$ cat config.mk
export PLATFORM = ihp-sg13g2
export DESIGN_NAME = pq_replace_ctrl
export DESIGN_NICKNAME = d
export VERILOG_FILES = /design/src/rtl/pq_replace_ctrl.sv
export SDC_FILE = /design/constraint.sdc
export NUM_CORES = 1
export LEC_CHECK = 0
export BUFFER_PORTS_ARGS = -buffer_cell sg13g2_buf_2
export CAP_MARGIN = 20
export CORE_MARGIN = 25
export CORE_UTILIZATION = 44
export DETAILED_ROUTE_END_ITERATION = 16
export PLACE_DENSITY = 0.81
export SLEW_MARGIN = 20
export SYNTH_ARGS = -nofsm -noshare
export SYNTH_HDL_FRONTEND = slang
export SYNTH_SLANG_ARGS = --single-unit
$ cat constraint.sdc
create_clock -name clk -period 1.3 [get_ports clk]
set_input_delay 0.065 -clock clk [delete_from_list [all_inputs] [get_ports clk]]
set_output_delay 0.065 -clock clk [all_outputs]
set_load 0.02 [all_outputs]
$ cat src/rtl/pq_replace_ctrl.sv
// Issue controller in front of the register-tree min priority queue: paces replace strobes
// to the tree's even phase and cooldown, and returns the popped top item. Option: PQ_CTRL_STATS_EN.
`timescale 1ns/1ps
module pq_replace_ctrl #(
    parameter int                    DATA_WIDTH  = 32,
    parameter int                    REPLACE_GAP = 4,
    parameter logic [DATA_WIDTH-1:0] SENTINEL    = '1
) (
    input  logic                  clk,
    input  logic                  rst_n,
    input  logic                  in_valid,
    output logic                  in_ready,
    input  logic                  in_op,
    input  logic [DATA_WIDTH-1:0] in_data,
    output logic                  out_valid,
    input  logic                  out_ready,
    output logic [DATA_WIDTH-1:0] out_data,
    output logic                  out_empty,
    output logic                  tree_replace,
    output logic [DATA_WIDTH-1:0] tree_new_item,
    input  logic [DATA_WIDTH-1:0] tree_top_item
`ifdef PQ_CTRL_STATS_EN
    ,
    output logic [31:0]           stat_ops,
    output logic [15:0]           stat_empty,
    output logic [31:0]           stat_stall
`endif
);

    localparam int CNT_W = (REPLACE_GAP > 2) ? $clog2(REPLACE_GAP) : 1;

    typedef enum logic {READY, COOL} state_t;

    state_t           state, state_nxt;
    logic [CNT_W-1:0] gap_cnt, gap_nxt;
    logic             phase;
    logic             accept;

    // phase mirrors the tree's level indicator; both leave reset on the same edge.
    always_ff @(posedge clk) begin
        if (!rst_n) begin
            state   <= READY;
            gap_cnt <= '0;
            phase   <= 1'b0;
        end else begin
            // NOTE: state is updated with <= so every register sees pre-edge values.
            state   <= state_nxt;
            gap_cnt <= gap_nxt;
            phase   <= ~phase;
        end
    end

    always_comb begin
        // NOTE: defaults first so no path leaves a signal unassigned (no latch).
        state_nxt = state;
        gap_nxt   = gap_cnt;
        case (state)
            READY: begin
                if (accept) begin
                    state_nxt = COOL;
                    gap_nxt   = CNT_W'(REPLACE_GAP - 1);
                end
            end
            COOL: begin
                gap_nxt = gap_cnt - CNT_W'(1);
                if (gap_cnt == CNT_W'(1)) state_nxt = READY;
            end
            default: state_nxt = READY;
        endcase
    end

    // Issue only on the even phase, after cooldown, with room in the output register.
    always_comb begin
        in_ready      = rst_n && (state == READY) && !phase && (!out_valid || out_ready);
        accept        = in_valid && in_ready;
        tree_replace  = accept;
        tree_new_item = (accept && in_op) ? in_data : SENTINEL;
    end

    always_ff @(posedge clk) begin
        if (!rst_n) begin
            out_valid <= 1'b0;
            out_data  <= '0;
            out_empty <= 1'b0;
        end else if (accept) begin
            out_valid <= 1'b1;
            out_data  <= tree_top_item;
            out_empty <= (tree_top_item == SENTINEL);
        end else if (out_valid && out_ready) begin
            out_valid <= 1'b0;
        end
    end

`ifdef PQ_CTRL_STATS_EN
    // Saturating event counters.
    always_ff @(posedge clk) begin
        if (!rst_n) begin
            stat_ops   <= '0;
            stat_empty <= '0;
            stat_stall <= '0;
        end else begin
            if (accept && stat_ops != '1)
                stat_ops <= stat_ops + 32'd1;
            if (accept && tree_top_item == SENTINEL && stat_empty != '1)
                stat_empty <= stat_empty + 16'd1;
            if (in_valid && !in_ready && stat_stall != '1)
                stat_stall <= stat_stall + 32'd1;
        end
    end
`endif

endmodule

**Word level (Yosys, flattened, before mapping)**

Index checks and enable logic that the tools add are counted.

- Flip-flop bits (word level): 38
- Input port bits: 69
- Word-level logic and storage cells: 30

- $add $sub $neg: 1
- Equality and inequality tests: 3
- Mux-type cells: 8
- Bitwise logic cells: 2
- Reduce and logical (&&, ||, !) cells: 10

Operator list:

| cell | count |
|---|---|
| $eq 32x32->1 const B | 1 |
| $mux 32 | 1 |
| $logic_and 1x1->1 | 6 |
| $mux 1 | 4 |
| $pmux 2 s2 | 1 |
| $eq 2x1->1 const B | 1 |
| $logic_not 1->1 | 2 |
| $mux 2 | 1 |
| $ne 2x2->1 const B | 1 |
| $not 1->1 | 2 |
| $pmux 1 s2 | 1 |
| $reduce_bool 2->1 | 1 |
| $sub 2x1->2 const B | 1 |
| $logic_or 1x1->1 | 1 |

**Logic depth before layout (Yosys ltp)**

Gate-level depths: netlist of the first run.

- Depth in word-level cells: 7
- Depth in mapped cells: 6
- Gate-level depth less buffers: 4

**Worst setup path before layout of the first run**

No wires, ideal clock.

- Path kind: register -> register
- Start point: register out_valid
- End point: register out_data[3]
- Library setup time: 117 ps
- Arrival: 982 ps
- Setup slack: 201 ps
- Stages on the path, launching flop included: 7
- Buffers on the path: 2
- Clock period less this slack: 1099 ps
- Cells stage by stage: dfrbpq_1 nor2b_1 nor4_2 buf_2 buf_8 mux2_1 and2_1

- Word-level cells in the longest chain between the ends: 4

Ends and longest elaborated chain:

| what | RTL line | text |
|---|---|---|
| start, declared | 15 | `output logic out_valid,` |
| start signal, assigned | 82 | `out_valid <= 1'b0;` |
| start signal, assigned | 86 | `out_valid <= 1'b1;` |
| start signal, assigned | 90 | `out_valid <= 1'b0;` |
| $logic_not 1->1 | 74 | `in_ready = rst_n && (state == READY) && !phase && (!out_valid \|\| out_ready);` |
| $logic_or 1x1->1 | 74 |  |
| $logic_and 1x1->1 | 74 |  |
| $logic_and 1x1->1 | 75 | `accept = in_valid && in_ready;` |
| named net tree_replace | 19 | `output logic tree_replace,` |
| end signal, assigned | 87 | `out_data <= tree_top_item;` |
| end, declared | 17 | `output logic [DATA_WIDTH-1:0] out_data,` |

The timed path passes the listed nets, and every way through them passes these cells.
A chain may end at the register's enable or synchronous reset.

**Worst setup path in the final report of the first run**

- Start point: register phase
- End point: output tree_new_item[15]

- Word-level cells in the longest chain between the ends: 6

Ends and longest elaborated chain:

| what | RTL line | text |
|---|---|---|
| start, declared | 36 | `logic phase;` |
| start signal, assigned | 49 | `phase <= ~phase;` |
| $logic_not 1->1 | 74 |  |
| $logic_and 1x1->1 (2 in series) | 74 |  |
| $logic_and 1x1->1 | 75 |  |
| $logic_and 1x1->1 | 77 | `tree_new_item = (accept && in_op) ? in_data : SENTINEL;` |
| $mux 32 | 77 |  |
| end, declared | 20 | `output logic [DATA_WIDTH-1:0] tree_new_item,` |

Every way passes these cells.

==> flow_summary.yaml, run 1 <==
cells_and_area:
  nets: 447
  filler_cell_count: 383
  instances_no_fill: 378
  area_delta_synth_final_pct: 51.6
  utilization_pct: 68.7
  diodes: 0
  design_area_um2: 5240
  drive_gt1_share_pct: 42.3
synth:
  synth_cell_types: 20
  synthCells: 182
  synth_top_area_share_pct: 53.8
  avgSynthCellArea_um2: 19.0
  syn_area_um2: 3460
  yosys-top-cells-area: "dfrbpq_1, mux2_1, and2_1"
  yosysSeqAreaShare_pct: 53.8
  synthFlopType: "dfrbpq_1"
  yosysTopAreaCell: "dfrbpq_1"
  yosys_warnings: 1
  synth_seq_cells: 38
floorplan:
  dieArea_um2: 19200
  core_um2: 7640
  start_util_pct: 45.3
  tapCellCount: 0
  io_pins: 137
  die_width_um: 139
  placementRows: 23
  dieHeight_um: 139
critical_path:
  rr_worst_depth: 7
  ff2ff_setup_slack_ps: 80
  timing.rr.end: "out_data[28]"
  path_class: "register to output port"
  critical_path_required_ps: 1240
  end_kind: "output port"
  critPathArrivalTime_ps: 1160
  worstSetupStartpointType: "register"
  r2r_start: "phase"
  crit_fanout: 3
grt:
  grt_pass1_wl_um: 13400
  track_usage_pct: 6.66
  antenna_found_initial: 0
  grt_max_degree: 9
  grt_pass1_vias: 1809
  grt_overflow: 0
power_and_ir_drop:
  powerDensity_nw_per_um2: 479
  leakage_nw: 183
  peakVddDrop_v: 0.00599
clocking:
  htreeDepth: 3
  cts-root-buf: "buf_4"
  tritoncts: "done"
  cts_num_sinks: 38
  clk_pin_slew_ps: 40
  cts_buffers: 9
  clk_latency_ps: 220
  cts_buffer_depth: 2
routing:
  vias_per_cell: 4.56
  wl_per_cell_um: 25.8
  firstDrtPassIters: 4
  finalWirelength_um: 9750
  vias: 1723
  drt_iter0_drc: 116
  antenna_left: 0
  drc: 0
worst_hold_path:
  hold_start: "rst_n"
  holdPathEnd: "out_data[7]"
  holdPathStages: 2
  hold_class: "input port to register"
placement:
  placed_cells: 362
  dpl.hpwl_um: 8590
  pre_cts_slack_ps: 17.6
  port_buffers: 136
  place_area_um2: 5000
  finalWeightedCongestion: 0.645
sta:
  maxSlewViolCount: 0
  setup_slack_ps: 73.4
  rsz0062_at_grt: "yes"
  finalCriticalPeriod_ps: 1230
  final-setup-viol-count: 0
  fmaxAchievable_mhz: 815
  worst_pin_slew_ps: 161
  period_share_pct: 94.4
  max_slew_margin_pct: 93.6
  hold_viol: 0
  drv_fanout: 0
  finClkSkew_ps: 4.60
status:
  status: "complete, no violations"
run:
  maxCapViolCount: 0
[power by group]
part | switching [mW] | internal (mW)
logic | 0.158 | 0.182
registers | 0.0183 | 1.65
clock network | 0.249 | 0.258
total | 0.425 | 2.09
[state kept, by name, indices dropped and copies added, names as in the netlist]
register	flops
gap_cnt	2
out_data	32
out_empty	1
out_valid	1
phase	1
state	1
[cell usage after synthesis, types with 2 or more instances]
library cell,instances
dfrbpq_1,38
and2_1,32
mux2_1,32
or2_1,32
nand4_1,8
buf_1,7
nand2_1,6
inv_1,4
o21ai_1,4
buf_2,3
nor3_1,3
a21oi_1,2
nand2b_1,2
nor2_1,2
nor2b_1,2
[layout make-up]
cell class / count / area [µm²] / area share [%]
timing repair buffer: 159 / 1470 / 28.0
multi-input combinational: 128 / 1480 / 28.1
clock inverter: 2 / 10.9 / 0.208
clock buffer: 9 / 131 / 2.49
inverter: 4 / 21.8 / 0.415
tie: 38 / 276 / 5.26
sequential: 38 / 1860 / 35.5
[logic make-up after synthesis]
group	after synthesis	share of synthesized area [%]
simple gates	90	24.0
flops	38	53.8
mux	32	16.8
buf+inv	15	3.57
compound gates	6	1.57
other cells	1	0.210
[through the flow]
stage	power, mW	hold WS (ps)	TNS (ps)
2_1_floorplan	1.86	183	0
3_3_place_gp	2.01	259	0
3_5_place_dp	2.01	271	0
4_1_cts	2.52	36.8	0
5_1_grt	2.61	38.5	-399
6_report	2.51	50.7	0
[per-layer routing]
layer	up-vias	wire [µm]	track usage, %
Metal3	16	5180	12.5
Metal1	987	-	-
Metal5	-	0	0
Metal4	0	95	0
Metal2	720	4480	14.3
[cells in the final DEF, fill, tap and decap left out, types with 3 or more instances in the layout]
master    count
and2_1       32
buf_1        12
buf_2       142
buf_4        12
dfrbpq_1     37
inv_1         6
mux2_1       32
nand2_1       5
nand4_1       8
nor3_1        3
o21ai_1       4
or2_1        32
tiehi        38
[how the worst max path moves through the flow]
stage | slack [ps] | from | cells past startpoint | endpoint
2_1_floorplan | 200 | out_valid | 6 | out_data[3]
3_3_place_gp | 110 | phase | 6 | out_data[1]
3_5_place_dp | 20 | rst_n | 7 | out_data[17]
4_1_cts | 3 | phase | 7 | out_data[10]
5_1_grt | -30 | phase | 7 | tree_new_item[15]
6_report | 70 | phase | 7 | tree_new_item[15]
[worst max-delay path, cell delays in order (launching register included)]
cell and delay (ps):
dfrbpq_1 170, nand2b_2 100, nor4_2 170, nand2_2 100, buf_2 100, buf_1 80, or2_1 130, buf_8 90
[what timing repair did]
item	CTS	global route
pin swaps	2	2
resized for setup	4	10
setup buffers	5	0
cloned	0	0
endpoints found under the setup margin	28	56
hold buffers	0	0
Note: power is estimated with default switching activity, not from simulation.
==> run 2: changes to the inputs <==
--- a/config.mk
+++ b/config.mk
@@ -5,12 +5,13 @@
 export SDC_FILE = /design/constraint.sdc
 export NUM_CORES = 1
 export LEC_CHECK = 0
+export ABC_AREA = 1
 export BUFFER_PORTS_ARGS = -buffer_cell sg13g2_buf_2
-export CAP_MARGIN = 20
+export CAP_MARGIN = 40
 export CORE_MARGIN = 25
-export CORE_UTILIZATION = 44
+export CORE_UTILIZATION = 45
 export DETAILED_ROUTE_END_ITERATION = 16
-export PLACE_DENSITY = 0.81
+export PLACE_DENSITY = 0.82
 export SLEW_MARGIN = 20
 export SYNTH_ARGS = -nofsm -noshare
 export SYNTH_HDL_FRONTEND = slang
==> flow_summary.yaml, run 2 <==
synth:
  synthFlopType: "dfrbpq_1"
  yosysTopAreaCell: "dfrbpq_1"
  avgSynthCellArea_um2: 15.7
  synth_cell_types: 22
  syn_area_um2: 3680
  yosys_warnings: 1
  synth-compound-area-share_pct: 1.83
  netlist_top_cells_count: "nor2_1, dfrbpq_1, nor3_1"
  synthCells: 234
  synth_comb_area_leader: "simple AND/OR/NAND/NOR gates"
  synth.most_common_cell: "nor2_1"
  synth_seq_cells: 38
  yosysSeqAreaShare_pct: 50.6
  synth.area.mux_share_pct: 0
  synth_xor_area_share_pct: 0.395
  synth-simple-area-share_pct: 41.9
  yosys-top-cells-area: "dfrbpq_1, nor2_1, nand2b_2"
  synth_top_area_share_pct: 50.6
cells_and_area:
  top_register: "out_data"
  nets: 502
  utilization_pct: 70.5
  multi_input_area_um2: 1620
  largest_register_ffs: 32
  final_common_cell: "buf_2"
  drive_gt1_share_pct: 43.4
  final_cell_mix: "buf_2, nor2_1, tiehi, dfrbpq_1, nor3_1"
  largestRegisters: "out_data: 32 flops, gap_cnt: 2 flops"
  diodes: 0
  ff_latch_area_um2: 1860
  filler_cell_count: 424
  area_delta_synth_final_pct: 49.6
clocking:
  clk_latency_ps: 220
  cts-root-buf: "buf_4"
  clk_pin_slew_ps: 40
  cts_buffers: 9
  htreeDepth: 3
  cts_num_sinks: 38
  cts_buffer_depth: 2
  tritoncts: "done"
routing:
  wl_per_cell_um: 25.2
  firstDrtPassIters: 4
  wl_metal2_um: 5480
  metal4_length_um: 160
  drc: 0
  antenna_left: 0
  drt_iter0_drc: 110
  vias_per_cell: 4.63
  route.metal3.wl_um: 5280
  finalWirelength_um: 10900
  vias: 2006
grt:
  grt_pass1_wl_um: 15000
  grt_overflow: 0
  grt_pass1_vias: 2082
  antenna_found_initial: 0
  track_usage_pct: 7.15
  grt_max_degree: 9
floorplan:
  tapCellCount: 0
  dieHeight_um: 140
  die_width_um: 140
  core_um2: 7800
  dieArea_um2: 19700
  start_util_pct: 47.1
  io_pins: 137
  placementRows: 23
sta:
  drv_fanout: 0
  setup_slack_ps: 66.1
  maxSlewViolCount: 0
  tns_ps: 0
  worst_pin_slew_ps: 165
  period_share_pct: 94.9
  finClkSkew_ps: 4.38
  rsz0062_at_grt: "yes"
  hold_viol: 0
  fmaxAchievable_mhz: 810
  final-setup-viol-count: 0
  finalCriticalPeriod_ps: 1230
  max_slew_margin_pct: 93.4
critical_path:
  crit_start: "state"
  critPathArrivalTime_ps: 1170
  end_kind: "output port"
  path_class: "register to output port"
  worstSetupStartpointType: "register"
  r2r_start: "state"
  rr_worst_depth: 7
  endpoint: "tree_new_item[23]"
  timing.rr.end: "out_data[20]"
  crit_fanout: 8
  ff2ff_setup_slack_ps: 130
  critical_path_required_ps: 1240
power_and_ir_drop:
  leakage_nw: 172
  powerDensity_nw_per_um2: 479
  peakVddDrop_v: 0.00631
placement:
  dpl.hpwl_um: 9260
  port_buffers: 136
  finalWeightedCongestion: 0.638
  pre_cts_slack_ps: 137
worst_hold_path:
  hold_start: "tree_top_item[25]"
  hold_class: "input port to register"
status:
  status: "complete, no violations"
run:
  maxCapViolCount: 0
## run 2: critical path, stage by stage, from the launching register on
cell      delay [ps]
dfrbpq_2         200
nor3_2           100
nand3_1          170
nor2b_2          120
buf_8            120
buf_8             90
nand2b_2          50
buf_2            100
## run 2: logic make-up (layout without fill, tap and decap cells)
family,count (synthesis),in the layout
simple gates,170,170
xor+xnor,1,1
other cells,1,38
buf+inv,17,179
compound gates,7,7
flops,38,38
## run 2: where the power goes
part           internal (mW)  switching (mW)
logic                  0.200           0.211
clock network          0.258           0.263
registers               1.68          0.0261
## run 2: how the worst min path moves through the flow
| stage | slack [ps] | cells after the start | end |
|---|---|---|---|
| after floorplan | 150 | 2 | out_empty |
| after global placement | 230 | 3 | out_empty |
| after detailed placement | 230 | 3 | out_empty |
| after CTS | 0.5 | 3 | out_empty |
| after global routing | 10 | 3 | out_data[24] |
| final | 30 | 3 | out_data[25] |
## run 2: layout make-up
type	instances	area share [%]
clock inverter	2	0.198
sequential	38	33.9
clock buffer	9	2.38
inverter	3	0.396
tie	38	5.01
timing repair buffer	165	28.7
multi-input combinational	178	29.5
## run 2: metal layers
metal | track usage [%] | up-vias | part of all wire [%]
Metal5 | 0 | - | 0
Metal4 | 0 | 0 | 1.5
Metal3 | 12.5 | 26 | 48
Metal2 | 16.5 | 853 | 50
Metal1 | - | 1127 | -
## run 2: what timing repair did
item,CTS,global route
resized for setup,4,11
endpoints found under the setup margin,25,30
setup buffers,0,5
pin swaps,0,2
hold buffers,0,1
hold endpoints to repair,0,1
## run 2: stage by stage
step	instance area (µm²)	std cells	power, mW	hold slack (ps)
2_1_floorplan	3940	271	1.93	151
3_3_place_gp	5200	416	2.10	230
3_5_place_dp	5200	416	2.12	230
4_1_cts	5360	427	2.64	0.531
5_1_grt	5500	433	2.74	13.4
6_report	5500	433	2.64	34.9
==> run 3: changes to the inputs <==
--- a/config.mk
+++ b/config.mk
@@ -11,7 +11,7 @@
 export CORE_MARGIN = 25
 export CORE_UTILIZATION = 45
 export DETAILED_ROUTE_END_ITERATION = 16
-export PLACE_DENSITY = 0.82
+export PLACE_DENSITY = 0.91
 export SLEW_MARGIN = 20
 export SYNTH_ARGS = -nofsm -noshare
 export SYNTH_HDL_FRONTEND = slang
==> flow_summary.yaml, run 3 (same netlist as run 2, synthesis figures left out) <==
status:
  status: "complete, no violations"
routing:
  firstDrtPassIters: 4
  antenna_left: 0
  wl_per_cell_um: 24.6
  drc: 0
  drt_iter0_drc: 94
  finalWirelength_um: 10700
  wl_metal2_um: 5680
  metal4_length_um: 70
  vias: 2020
  route.metal3.wl_um: 4940
  maxUsedRoutingLayer: "Metal4"
  vias_per_cell: 4.64
floorplan:
  dieHeight_um: 140
  tapCellCount: 0
  start_util_pct: 47.1
  io_pins: 137
  dieArea_um2: 19700
  core_um2: 7800
  placementRows: 23
  die_width_um: 140
critical_path:
  crit_start: "state"
  rr_worst_depth: 8
  end_kind: "output port"
  crit_chain: "nor3_2 > nand3_1 > nor2b_2 > buf_2 > buf_4 > nand2b_1 > buf_2"
  worstSetupStartpointType: "register"
  path_class: "register to output port"
  r2r_start: "state"
  cpLargestDelayFamily: "simple AND/OR/NAND/NOR gates"
  critical_path_cell_count: 7
  critPathArrivalTime_ps: 1180
  critical_path_required_ps: 1240
  worst-path-buf-inv: 3
  slowest_delay_ps: 200
  critPathMostFrequentCell: "buf_2"
  critPathSlowestCell: "dfrbpq_2"
  crit_fanout: 5
cells_and_area:
  final_common_cell: "buf_2"
  largest_register_ffs: 32
  top_register: "out_data"
  drive_gt1_share_pct: 45.1
  nets: 504
  design_area_um2: 5490
  diodes: 0
  largestRegisters: "out_data: 32 flops, gap_cnt: 2 flops"
  final_cell_mix: "buf_2, nor2_1, tiehi, dfrbpq_1, nor3_1"
  area_delta_synth_final_pct: 49.4
clocking:
  htreeDepth: 3
  cts_num_sinks: 38
  clk_latency_ps: 220
  tritoncts: "done"
  clk_pin_slew_ps: 40
  cts_buffers: 9
  cts_hold_buffers: 0
  cts_buffer_depth: 2
  cts-root-buf: "buf_4"
placement:
  finalWeightedCongestion: 0.635
  place_area_um2: 5230
  dpl.hpwl_um: 9340
  port_buffers: 136
worst_hold_path:
  holdPathStages: 3
  hold_start: "rst_n"
  hold_class: "input port to register"
grt:
  antenna_found_initial: 0
  grt_overflow: 0
  grt_pass1_wl_um: 15100
  grt_max_degree: 9
  grt_pass1_vias: 2075
  track_usage_pct: 7.21
sta:
  period_share_pct: 95.4
  final-setup-viol-count: 0
  drv_fanout: 0
  finalCriticalPeriod_ps: 1240
  hold_viol: 0
  worst_pin_slew_ps: 143
  maxSlewViolCount: 0
  finClkSkew_ps: 4.63
  fmaxAchievable_mhz: 806
  max_slew_margin_pct: 94.3
  rsz0062_at_grt: "yes"
power_and_ir_drop:
  power_switching_mw: 0.494
  combPwrFrac_pct: 15.7
  powerDensity_nw_per_um2: 479
  internal_power_mw: 2.14
  leakage_nw: 183
  seq_power_share_pct: 64.8
  peakVddDrop_v: 0.00515
  swShare_pct: 18.8
  finalPower_mw: 2.63
  pwr-share-clk_pct: 19.5
run:
  maxCapViolCount: 0
-- run 3: layout make-up --
class	instances	area, µm²
fill	376	2310
timing repair buffer	167	1560
clock buffer	9	131
inverter	3	21.8
clock inverter	2	10.9
sequential	38	1870
tie	38	276
multi-input combinational	178	1630
-- run 3: power by group through the flow --
stage                     clock network, mW  registers (mW)  logic (mW)
after floorplan                           0            1.76       0.177
after global placement                    0            1.72       0.387
after detailed placement                  0            1.72       0.397
after global routing                  0.582            1.71       0.450
after CTS                             0.527            1.70       0.402
final                                 0.513            1.70       0.413
-- run 3: worst reg2reg max path: stages, from the launching register on --
cell      delay [ps]
dfrbpq_2         200
nor3_2           100
nand3_1          140
buf_1            150
inv_4             70
buf_8             90
buf_1            110
nor2_1            90
nor3_2            90
-- run 3: per-layer routing --
layer / vias to the layer above / GRT usage (%)
Metal2: 871 / 17.7
Metal1: 1131 / -
Metal5: - / 0
Metal4: 0 / 0
Metal3: 18 / 11.8
-- run 3: repair_timing --
| action | in CTS | in global routing |
|---|---|---|
| gates resized for setup | 2 | 16 |
| endpoints found under the hold margin | 0 | 0 |
| pin swaps | 1 | 1 |
| endpoints found under the setup margin | 30 | 59 |
| setup buffers | 5 | 3 |
-- run 3: worst paths after layout --
path	to	slack, ps
max reg2reg	out_data[15]	130
max	tree_new_item[0]	60
min	out_empty	10
min reg2reg	phase	260
-- run 3: per-stage QoR --
| step | setup TNS (ps) | utilization, % | worst slack, ps | hold slack [ps] | cells |
|---|---|---|---|---|---|
| floorplan | 0 | - | 390 | 151 | 271 |
| global placement | 0 | 66.9 | 122 | 235 | 416 |
| detailed placement | -755 | 67.0 | -99.2 | 235 | 417 |
| CTS | 0 | 69.4 | 16.3 | 0.424 | 433 |
| global route | -200 | 70.4 | -36.5 | 12.4 | 435 |
| finish | 0 | 70.4 | 59.2 | 12.8 | 435 |
